### src/rtl/mult_seq_ctrl_pkg.sv
// Shared types and helpers for the shift-add multiplier controller.
package mult_seq_ctrl_pkg;

  typedef enum logic [2:0] {
    S_IDLE,
    S_CLEAR,
    S_ADDST,
    S_SHIFT,
    S_DONE,
    S_WAITREL
  } mult_state_t;

  // Width of a counter that must hold values 0..width inclusive.
  function automatic int unsigned step_cnt_w(input int unsigned width);
    return $clog2(width + 1);
  endfunction

endpackage

### src/rtl/mult_seq_ctrl_if.sv
// Handshake/control bundle between the multiplier controller and its datapath.
interface mult_seq_ctrl_if #(
  parameter int unsigned WIDTH = 8
);
  import mult_seq_ctrl_pkg::*;

  localparam int unsigned CW = step_cnt_w(WIDTH);

  logic          Run;
  logic          ClearA_LoadB;
  logic          Signed;
  logic          MBit;
  logic          ADD;
  logic          SUB;
  logic          SHIFTXAB;
  logic          ClearXA;
  logic          LoadB;
  logic          Busy;
  logic          Done;
  logic [CW-1:0] StepCnt;

  modport slave (
    input  Run, ClearA_LoadB, Signed, MBit,
    output ADD, SUB, SHIFTXAB, ClearXA, LoadB, Busy, Done, StepCnt
  );

  modport master (
    output Run, ClearA_LoadB, Signed, MBit,
    input  ADD, SUB, SHIFTXAB, ClearXA, LoadB, Busy, Done, StepCnt
  );

endinterface

### src/rtl/mult_seq_ctrl.sv
// Sequencer for the X:A:B shift-add multiplier: clear, WIDTH add/sub+shift steps, done.
module mult_seq_ctrl
  import mult_seq_ctrl_pkg::*;
#(
  parameter int unsigned WIDTH     = 8,
  parameter bit          SKIP_ZERO = 1'b0
) (
  input logic             Clk,
  input logic             Reset_n,
  mult_seq_ctrl_if.slave  bus
);

  localparam int unsigned   CW   = step_cnt_w(WIDTH);
  localparam logic [CW-1:0] LAST = CW'(WIDTH - 1);

  mult_state_t   r_state;
  mult_state_t   w_next;
  logic [CW-1:0] r_step_cnt;
  logic          r_signed;

  logic w_start;
  logic w_inc;
  logic w_last;
  logic w_add, w_sub, w_shift, w_clear_xa, w_load_b, w_busy, w_done;

  assign w_last = (r_step_cnt == LAST);

  always_ff @(posedge Clk or negedge Reset_n) begin
    if (!Reset_n) begin
      r_state    <= S_IDLE;
      r_step_cnt <= '0;
      r_signed   <= 1'b0;
    end else begin
      r_state <= w_next;
      if (w_start) begin
        r_step_cnt <= '0;
        r_signed   <= bus.Signed;
      end else if (w_inc) begin
        r_step_cnt <= r_step_cnt + CW'(1);
      end
    end
  end

  always_comb begin
    w_next     = r_state;
    w_start    = 1'b0;
    w_inc      = 1'b0;
    w_add      = 1'b0;
    w_sub      = 1'b0;
    w_shift    = 1'b0;
    w_clear_xa = 1'b0;
    w_load_b   = 1'b0;
    w_busy     = 1'b0;
    w_done     = 1'b0;

    case (r_state)
      S_IDLE: begin
        w_load_b   = bus.ClearA_LoadB;
        w_clear_xa = bus.ClearA_LoadB;
        if (!bus.ClearA_LoadB && bus.Run) begin
          w_next  = S_CLEAR;
          w_start = 1'b1;
        end
      end
      S_CLEAR: begin
        w_busy     = 1'b1;
        w_clear_xa = 1'b1;
        w_next     = S_ADDST;
      end
      S_ADDST: begin
        w_busy = 1'b1;
        // Final step of a signed multiply subtracts the multiplicand (sign weight of B).
        w_sub  = bus.MBit & w_last & r_signed;
        w_add  = bus.MBit & ~w_sub;
        if (SKIP_ZERO && !bus.MBit) begin
          w_shift = 1'b1;
          w_inc   = 1'b1;
          w_next  = w_last ? S_DONE : S_ADDST;
        end else begin
          w_next = S_SHIFT;
        end
      end
      S_SHIFT: begin
        w_busy  = 1'b1;
        w_shift = 1'b1;
        w_inc   = 1'b1;
        w_next  = w_last ? S_DONE : S_ADDST;
      end
      S_DONE: begin
        w_busy = 1'b1;
        w_done = 1'b1;
        w_next = S_WAITREL;
      end
      S_WAITREL: begin
        if (!bus.Run) w_next = S_IDLE;
      end
      default: w_next = S_IDLE;
    endcase
  end

  assign bus.ADD      = w_add;
  assign bus.SUB      = w_sub;
  assign bus.SHIFTXAB = w_shift;
  assign bus.ClearXA  = w_clear_xa;
  assign bus.LoadB    = w_load_b;
  assign bus.Busy     = w_busy;
  assign bus.Done     = w_done;
  assign bus.StepCnt  = r_step_cnt;

endmodule
### src/flat_wrapper.sv
// flat-port wrapper written by rule: the top's interface ports become plain ports
module mult_seq_ctrl_flat import mult_seq_ctrl_pkg::*;
#(
  parameter int unsigned WIDTH     = 8,
  parameter bit          SKIP_ZERO = 1'b0
)
  (Clk, Reset_n, bus_Run, bus_ClearA_LoadB, bus_Signed, bus_MBit, bus_ADD, bus_SUB, bus_SHIFTXAB, bus_ClearXA, bus_LoadB, bus_Busy, bus_Done, bus_StepCnt);
  mult_seq_ctrl_if #(.WIDTH(WIDTH)) bus_i ();
  input logic Clk;
  input logic Reset_n;
  input wire logic [$bits(bus_i.Run)-1:0] bus_Run;
  input wire logic [$bits(bus_i.ClearA_LoadB)-1:0] bus_ClearA_LoadB;
  input wire logic [$bits(bus_i.Signed)-1:0] bus_Signed;
  input wire logic [$bits(bus_i.MBit)-1:0] bus_MBit;
  output wire logic [$bits(bus_i.ADD)-1:0] bus_ADD;
  output wire logic [$bits(bus_i.SUB)-1:0] bus_SUB;
  output wire logic [$bits(bus_i.SHIFTXAB)-1:0] bus_SHIFTXAB;
  output wire logic [$bits(bus_i.ClearXA)-1:0] bus_ClearXA;
  output wire logic [$bits(bus_i.LoadB)-1:0] bus_LoadB;
  output wire logic [$bits(bus_i.Busy)-1:0] bus_Busy;
  output wire logic [$bits(bus_i.Done)-1:0] bus_Done;
  output wire logic [$bits(bus_i.StepCnt)-1:0] bus_StepCnt;
  assign bus_i.Run = bus_Run;
  assign bus_i.ClearA_LoadB = bus_ClearA_LoadB;
  assign bus_i.Signed = bus_Signed;
  assign bus_i.MBit = bus_MBit;
  assign bus_ADD = bus_i.ADD;
  assign bus_SUB = bus_i.SUB;
  assign bus_SHIFTXAB = bus_i.SHIFTXAB;
  assign bus_ClearXA = bus_i.ClearXA;
  assign bus_LoadB = bus_i.LoadB;
  assign bus_Busy = bus_i.Busy;
  assign bus_Done = bus_i.Done;
  assign bus_StepCnt = bus_i.StepCnt;
  mult_seq_ctrl #(.WIDTH(WIDTH), .SKIP_ZERO(SKIP_ZERO)) u_core (.Clk(Clk), .Reset_n(Reset_n), .bus(bus_i));
endmodule
### config.mk
export PLATFORM = ihp-sg13g2
export DESIGN_NAME = mult_seq_ctrl_flat
export DESIGN_NICKNAME = d
export VERILOG_FILES = /design/src/rtl/mult_seq_ctrl_pkg.sv /design/src/rtl/mult_seq_ctrl_if.sv /design/src/rtl/mult_seq_ctrl.sv /design/src/flat_wrapper.sv
export SDC_FILE = /design/constraint.sdc
export NUM_CORES = 1
export LEC_CHECK = 0
export ABC_AREA = 1
export BUFFER_PORTS_ARGS = -buffer_cell sg13g2_buf_1
export CORE_AREA = 20 20 83 86
export CTS_CLUSTER_DIAMETER = 80
export DETAILED_ROUTE_END_ITERATION = 8
export DIE_AREA = 0 0 103 106
export GPL_TIMING_DRIVEN = 0
export SYNTH_ARGS = -nofsm -noshare
export SYNTH_HDL_FRONTEND = slang
export SYNTH_SLANG_ARGS = --single-unit
### constraint.sdc
create_clock -name Clk -period 2 [get_ports Clk]
set_input_delay 0.4 -clock Clk [delete_from_list [all_inputs] [get_ports Clk]]
set_output_delay 0.4 -clock Clk [all_outputs]
set_load 0.02 [all_outputs]
After elaboration in Yosys (flattened, before gate mapping)
Index checks and enable logic that the tools add are counted.

Output and inout bits: 11. Register bits after elaboration: 8. Logic and storage cells: 37. Input bits: 6.

Add/subtract/negate cells: 1. Reductions and logical operators: 6. Equality and inequality tests: 8. Bitwise gates (word level): 4. Mux-type cells: 15.

Operator list (count): $pmux W3 S6 (1); $mux W3 (3); $mux W1 (8); $mux W4 (2); $eq A3 B2 Y1 const B (2); $eq A3 B3 Y1 const B (2); $add A4 B1 Y4 const B (1); $eq A4 B3 Y1 const B (1); $reduce_or A4 Y1 (1); $and A1 B1 Y1 (3); $eq A3 B1 Y1 const B (1); $logic_not A3 Y1 (1); $ne A2 B1 Y1 const B (1); $ne A2 B2 Y1 const B (1); $pmux W1 S2 (1); $reduce_and A2 Y1 (1); $reduce_bool A2 Y1 (1); $logic_and A1 B1 Y1 (1); $logic_not A1 Y1 (1); $not A1 Y1 (1).

Depth between registers and ports, before layout
Gate-level depths: netlist of the first run.

Depth after elaboration: 6. Mapped depth: 5. Depth with buffers taken out: 5.

Worst setup path after synthesis of the first run
No wires, ideal clock.

Path kind: register to output. Start point: reg u_core.r_step_cnt[0] (netlist: u_core.bus.StepCnt[0]). End point: out bus_SUB. Cell stages (with the launch flop): 5. Path buffers: 0. Arrival: 0.798 ns. Data required time: 1.600 ns. Path slack: 0.802 ns. Path through: dfrbpq_1 -> nand2_1 -> nor3_1 -> nand2_1 -> nor3_1.

Longest elaborated chain between the ends: 4.

RTL lines: start, declared (line mult_seq_ctrl.sv:18) `logic [CW-1:0] r_step_cnt;`; start signal, assigned (line mult_seq_ctrl.sv:39) `r_step_cnt <= r_step_cnt + CW'(1);`; $eq A4 B3 Y1 (line mult_seq_ctrl.sv:26) `assign w_last = (r_step_cnt == LAST);`; $and A1 B1 Y1 (2 in series) (line mult_seq_ctrl.sv:73) `w_sub = bus.MBit & w_last & r_signed;`; $mux W1 (line mult_seq_ctrl.sv:56) `case (r_state)`; end, declared (line flat_wrapper.sv:16) `output wire logic [$bits(bus_i.SUB)-1:0] bus_SUB;`.

No other way between the ends.

Final worst setup path of the first run
Ends and elaborated chain as after synthesis.

==> results of run 1 <==
## placed cells by master (no fill, tap or decap), drive strengths merged
| cell | count |
|---|---|
| a21oi | 5 |
| and2 | 1 |
| buf | 19 |
| dfrbpq | 8 |
| inv | 9 |
| nand2 | 15 |
| nand2b | 2 |
| nand3 | 3 |
| nand4 | 2 |
| nor2 | 8 |
| nor2b | 2 |
| nor3 | 3 |
| o21ai | 2 |
## registers in the layout, indices dropped and copies added, names as in the netlist
name / count
u_core.r_state: 3
u_core.bus.StepCnt: 4
u_core.r_signed: 1
## final cells by class
class,count,area (µm²)
clock buffer,3,27.22
fill,274,2823
inverter,9,52.62
multi-input combinational,43,362.9
sequential,8,391.9
timing repair buffer,16,116.1
## power by group
part           internal (mW)  switching, mW  total (mW)
clock                 0.0297         0.0338      0.0636
combinational         0.0956          0.162       0.258
sequential             0.315         0.0385       0.353
total                  0.440          0.234       0.674
## stage by stage
step	power, mW	setup WS [ns]
after floorplan	0.5345	0.8020
after global placement	0.6122	0.7584
after detailed placement	0.6191	0.7447
after CTS	0.6833	0.5605
after global routing	0.7261	0.4066
final	0.6745	0.5889
## tightest hold or removal path: stages (launching register included)
cell	delay [ns]
dfrbpq_1	0.18
nand2_1	0.04
nand2_1	0.04
## worst max-delay path by stage
stage | endpoint | depth (start not counted) | start
6_report | bus_SUB | 5 | u_core.bus.StepCnt[0]
5_1_grt | bus_SUB | 5 | u_core.bus.StepCnt[0]
4_1_cts | bus_SUB | 5 | u_core.bus.StepCnt[0]
3_5_place_dp | bus_SUB | 5 | u_core.bus.StepCnt[0]
3_3_place_gp | bus_SUB | 5 | u_core.bus.StepCnt[0]
2_1_floorplan | bus_SUB | 4 | u_core.bus.StepCnt[0]
## per-layer routing
| layer | routed length, µm | part of all wire [%] |
|---|---|---|
| Metal5 | 0 | 0 |
| Metal4 | 5 | 0.30 |
| Metal2 | 642 | 39 |
| Metal3 | 995 | 61 |
## kinds of logic (layout without fill, tap and decap cells)
family | after synthesis | count (layout) | share of synthesized area (%)
AOI/OAI and AO/OA | 7 | 7 | 7.865
and+or+nand+nor | 36 | 36 | 37.08
DFF | 8 | 8 | 48.54
buffers and inverters | 9 | 28 | 6.517
==> flow_summary.toml, run 1 <==
[clock_network]
clkTransAtPathRegs_ns = 0.05
cts_sinks = 8
cts_buffers = 3
h-tree-depth = 1
ctsLongestPathBuffers = 2
cts_tree = "done"
postCtsHoldBufs = 0
insertion_delay_ns = 0.15
cts-root-buf = "buf_2"
postCtsSetupBuffers = 0
post_cts_resized = 0

[sta]
slew-limit-headroom_pct = 88.99
tns_ns = 0
period_needed_ns = 1.411
hold_violations = 0
slew_viol_final = 0
drv_fanout = 0
worst_pin_slew_ns = 0.2762
rsz0062_at_grt = "false"
skew_ns = 0.006690
max_freq_mhz = 708.7
finalSetupViolCount = 0
hold_slack_ns = 0.2980
fin_crit_sh_pct = 70.55

[placed_design]
dpl.hpwl_um = 1367
portBuffers = 16
gp_congestion = 0.5166
postPlaceCellArea_um2 = 923.5
dp_cells = 76

[setup_path]
cp_data_required_time_ns = 1.60
worst_path_max_delay_cell = "dfrbpq_1"
path_buf_inv = 1
critPathKind = "reg -> out"
worstSetupEndpointType = "primary output"
worstReg2RegEnd = "u_core.r_signed"
critPathMaxFanout = 4
critPathLaunchType = "flip-flop"
cp_top_family = "simple AND/OR/NAND/NOR gates"
crit-reg2reg-launch = "u_core.r_state[0]"
cp_cell_sequence = "nand2_1 > nor3_1 > nand2_1 > nor3_1 > buf_1"
regToRegSetupSlack_ns = 1.12
arrival_ns = 1.01
r2r_cells = 5
cp_slowest_stage_delay_ns = 0.21

[route]
via_count = 438
ant_nets = 0
drc = 0
via_per_inst = 5.544
totalWireLength_um = 1642
wl_per_cell_um = 20.78
first_pass_iters = 4
initialDrtViolationCount = 34

[die]
rows = 16
io_pins = 17
taps = 0
start_util_pct = 21.39
core_area_um2 = 3774
die_area_um2 = 10920
die_w_um = 103
die_y_um = 106

[grt]
metal3_usage_pct = 4.872
grt_pass1_wl_um = 2635
grt_overflow = 0
grt_util_all_layers_pct = 2.273
top_usage_layer = "Metal3"
metal2_usage_pct = 4.046
grtUsagemetal4_pct = 0
grt_pass1_vias = 452
grt_max_degree = 9
antenna_found_initial = 0

[final_layout]
final_net_count = 87
design_area_um2 = 950.7
antenna_cells = 0
fin_util_pct = 25.19
finalNonFillerCells = 79
drive_gt1_share_pct = 10.13
syn_to_final_growth_pct = 17.75

[synthesis]
ys_warn_count = 1
synth_seq_cells = 8
ys.flop_type = "dfrbpq_1"
synth_area_leaders = "dfrbpq_1 (49%), nand2_1 (13%), a21oi_1 (5.6%)"
synth_top_area_share_pct = 48.54
synth_common_cells = "nand2_1 (14), dfrbpq_1 (8), inv_1 (7), nor2_1 (6), a21oi_1 (5)"
synth_area_um2 = 807.4
syn_inst = 60
synthMostInstantiatedCell = "nand2_1"
yosysTopAreaCell = "dfrbpq_1"
ys_types = 15
yosysSeqAreaShare_pct = 48.54
syn-num-nets = 66
avgSynthCellArea_um2 = 13.46

[hold_path]
hold-path-cell-count = 2
min-delay-start = "u_core.r_signed"
min_path_type = "reg -> reg"
hold_end = "u_core.r_signed"

[status]
status = "complete, no violations"

[job]
cap_viol_max_count = 0

[pwr]
leakagePower_nw = 177.5
pwr_density_cell_nw_per_um2 = 709.4
ir_drop_v = 0.003606
Power figures use the tool's default switching activity.
==> run 2: changes to the inputs <==
==> constraint.sdc (replaced) <==
create_clock -name Clk -period 1.3 [get_ports Clk]
set_input_delay 0.26 -clock Clk [delete_from_list [all_inputs] [get_ports Clk]]
set_output_delay 0.26 -clock Clk [all_outputs]
set_load 0.02 [all_outputs]
==> run 2 against run 1 <==
Effect of this change: combinational power rose by 61%; critical endpoint unchanged; clock power grew 55%; via count up 1.4%; largest cell class unchanged.
==> flow_summary.toml, run 2 (synthesis results as in run 1) <==
[sta]
fin_crit_sh_pct = 89.09
slew-limit-headroom_pct = 88.43
tns_ns = 0
hold_violations = 0
drv_fanout = 0
period_needed_ns = 1.158
rsz0062_at_grt = "false"
slew_viol_final = 0
worst_pin_slew_ns = 0.2901
skew_ns = 0.007416
finalSetupViolCount = 0
max_freq_mhz = 863.4

[setup_path]
critPathMaxFanout = 4
critPathLaunchType = "flip-flop"
critPathLaunch = "u_core.bus.StepCnt[0]"
arrival_ns = 0.90
cp_slowest_stage_delay_ns = 0.22
cp_top_family = "simple AND/OR/NAND/NOR gates"
worst_path_max_delay_cell = "dfrbpq_1"
critPathKind = "reg -> out"
worstSetupEndpointType = "primary output"
cp_data_required_time_ns = 1.04
cp_cell_sequence = "nand2_2 > nor3_2 > nand2_1 > nor3_1 > buf_2"
path_buf_inv = 1
crit-reg2reg-launch = "u_core.r_state[0]"

[grt]
grt_max_degree = 9
grt_overflow = 0
grt_util_all_layers_pct = 2.273
grt_pass1_wl_um = 2635
antenna_found_initial = 0
grt_pass1_vias = 452

[placed_design]
portBuffers = 16
dp_cells = 76
gp_congestion = 0.5166
dpl.hpwl_um = 1367

[route]
ant_nets = 0
routed.top_layer = "Metal3"
initialDrtViolationCount = 20
wl_metal2_um = 671
drc = 0
totalWireLength_um = 1681
first_pass_iters = 4
wl_metal4_um = 0
via_count = 444
wl_per_cell_um = 20.75
wl_metal3_um = 1009
via_per_inst = 5.481

[clock_network]
cts_buffers = 3
cts_tree = "done"
postCtsHoldBufs = 0
h-tree-depth = 1
clkTransAtPathRegs_ns = 0.05
cts-root-buf = "buf_2"
ctsLongestPathBuffers = 2
insertion_delay_ns = 0.15
cts_sinks = 8

[final_layout]
syn_to_final_growth_pct = 21.12
layout_commonest_cell = "buf_1"
finalNonFillerCells = 81
fill_cells = 272
antenna_cells = 0
drive_gt1_share_pct = 13.58
largest_reg_flops = 4
final_net_count = 89
layout_common_cells = "buf_1 (17), nand2_1 (13), dfrbpq_1 (8)"

[status]
status = "complete, no violations"

[pwr]
switching_share_pct = 35.25
pwr_density_cell_nw_per_um2 = 1086
p_int_uw = 687.8
pwr-share-comb_pct = 39.1
p_sw_uw = 374.5
pwr-share-seq_pct = 51.6
leakagePower_nw = 176.4
ir_drop_v = 0.005271
pwr-share-clk_pct = 9.3

[die]
die_w_um = 103
core_area_um2 = 3774
die_area_um2 = 10920
rows = 16
io_pins = 17
start_util_pct = 21.39
taps = 0
die_y_um = 106

[hold_path]
min-delay-start = "bus_Signed"
min_path_type = "in -> reg"

[job]
cap_viol_max_count = 0
==> run 2: metal layers <==
metal,track usage [%],vias to the layer above
Metal1,-,241
Metal5,0,-
Metal4,0,0
Metal3,4.872,0
Metal2,4.046,203
==> run 2: stage by stage <==
stage | total power [mW] | util, % | hold slack [ns] | setup WS [ns] | instance area [µm²]
finish | 1.062 | 25.91 | 0.2760 | 0.1418 | 978.0
floorplan | 0.8223 | - | 0.2710 | 0.2420 | 807.4
detailed placement | 0.9524 | 24.47 | 0.2905 | 0.1847 | 923.5
CTS | 1.051 | 25.19 | 0.2744 | 0.0005431 | 950.7
global route | 1.141 | 25.91 | 0.2727 | 0.01921 | 978.0
global placement | 0.9418 | 24.47 | 0.2866 | 0.1984 | 923.5
==> run 2: path summary, 6_finish.rpt <==
path | cells past startpoint | slack, ns | end
max | 5 | 0.14 | bus_SUB
min | 3 | 0.28 | u_core.r_signed
max reg2reg | 5 | 0.40 | u_core.r_signed
min reg2reg | 2 | 0.30 | u_core.r_signed
max in group asynchronous | 1 | 0.80 | u_core.r_state[1]
min in group asynchronous | 1 | 0.47 | u_core.bus.StepCnt[1]
==> run 2: repair_timing <==
item / 4_1_cts / 5_1_grt
setup endpoints to repair: 0 / 2
gates resized for setup: 0 / 3
setup buffers: 0 / 2
==> run 2: worst reg2reg max path: cells and delay by family, from the launching register on <==
family	cells	stage delay (ns)
flip-flops	1	0.22
AND/OR/NAND/NOR	4	0.46
buffers and inverters	1	0.10
==> run 2: final cells by class <==
class | instances | area [µm²] | area share [%]
clock buffers | 3 | 27.22 | 2.783
multi-input cells | 43 | 373.8 | 38.22
repair buffers | 18 | 132.5 | 13.54
flip-flops and latches | 8 | 391.9 | 40.07
inverters | 9 | 52.62 | 5.380
==> run 2: power groups by stage <==
stage                     clock, mW  combinational, mW  sequential [mW]
after detailed placement          0              0.406            0.546
after global routing          0.112              0.469            0.560
after global placement            0              0.396            0.546
after CTS                    0.0994              0.409            0.543
final                        0.0986              0.415            0.548
after floorplan                   0              0.250            0.572
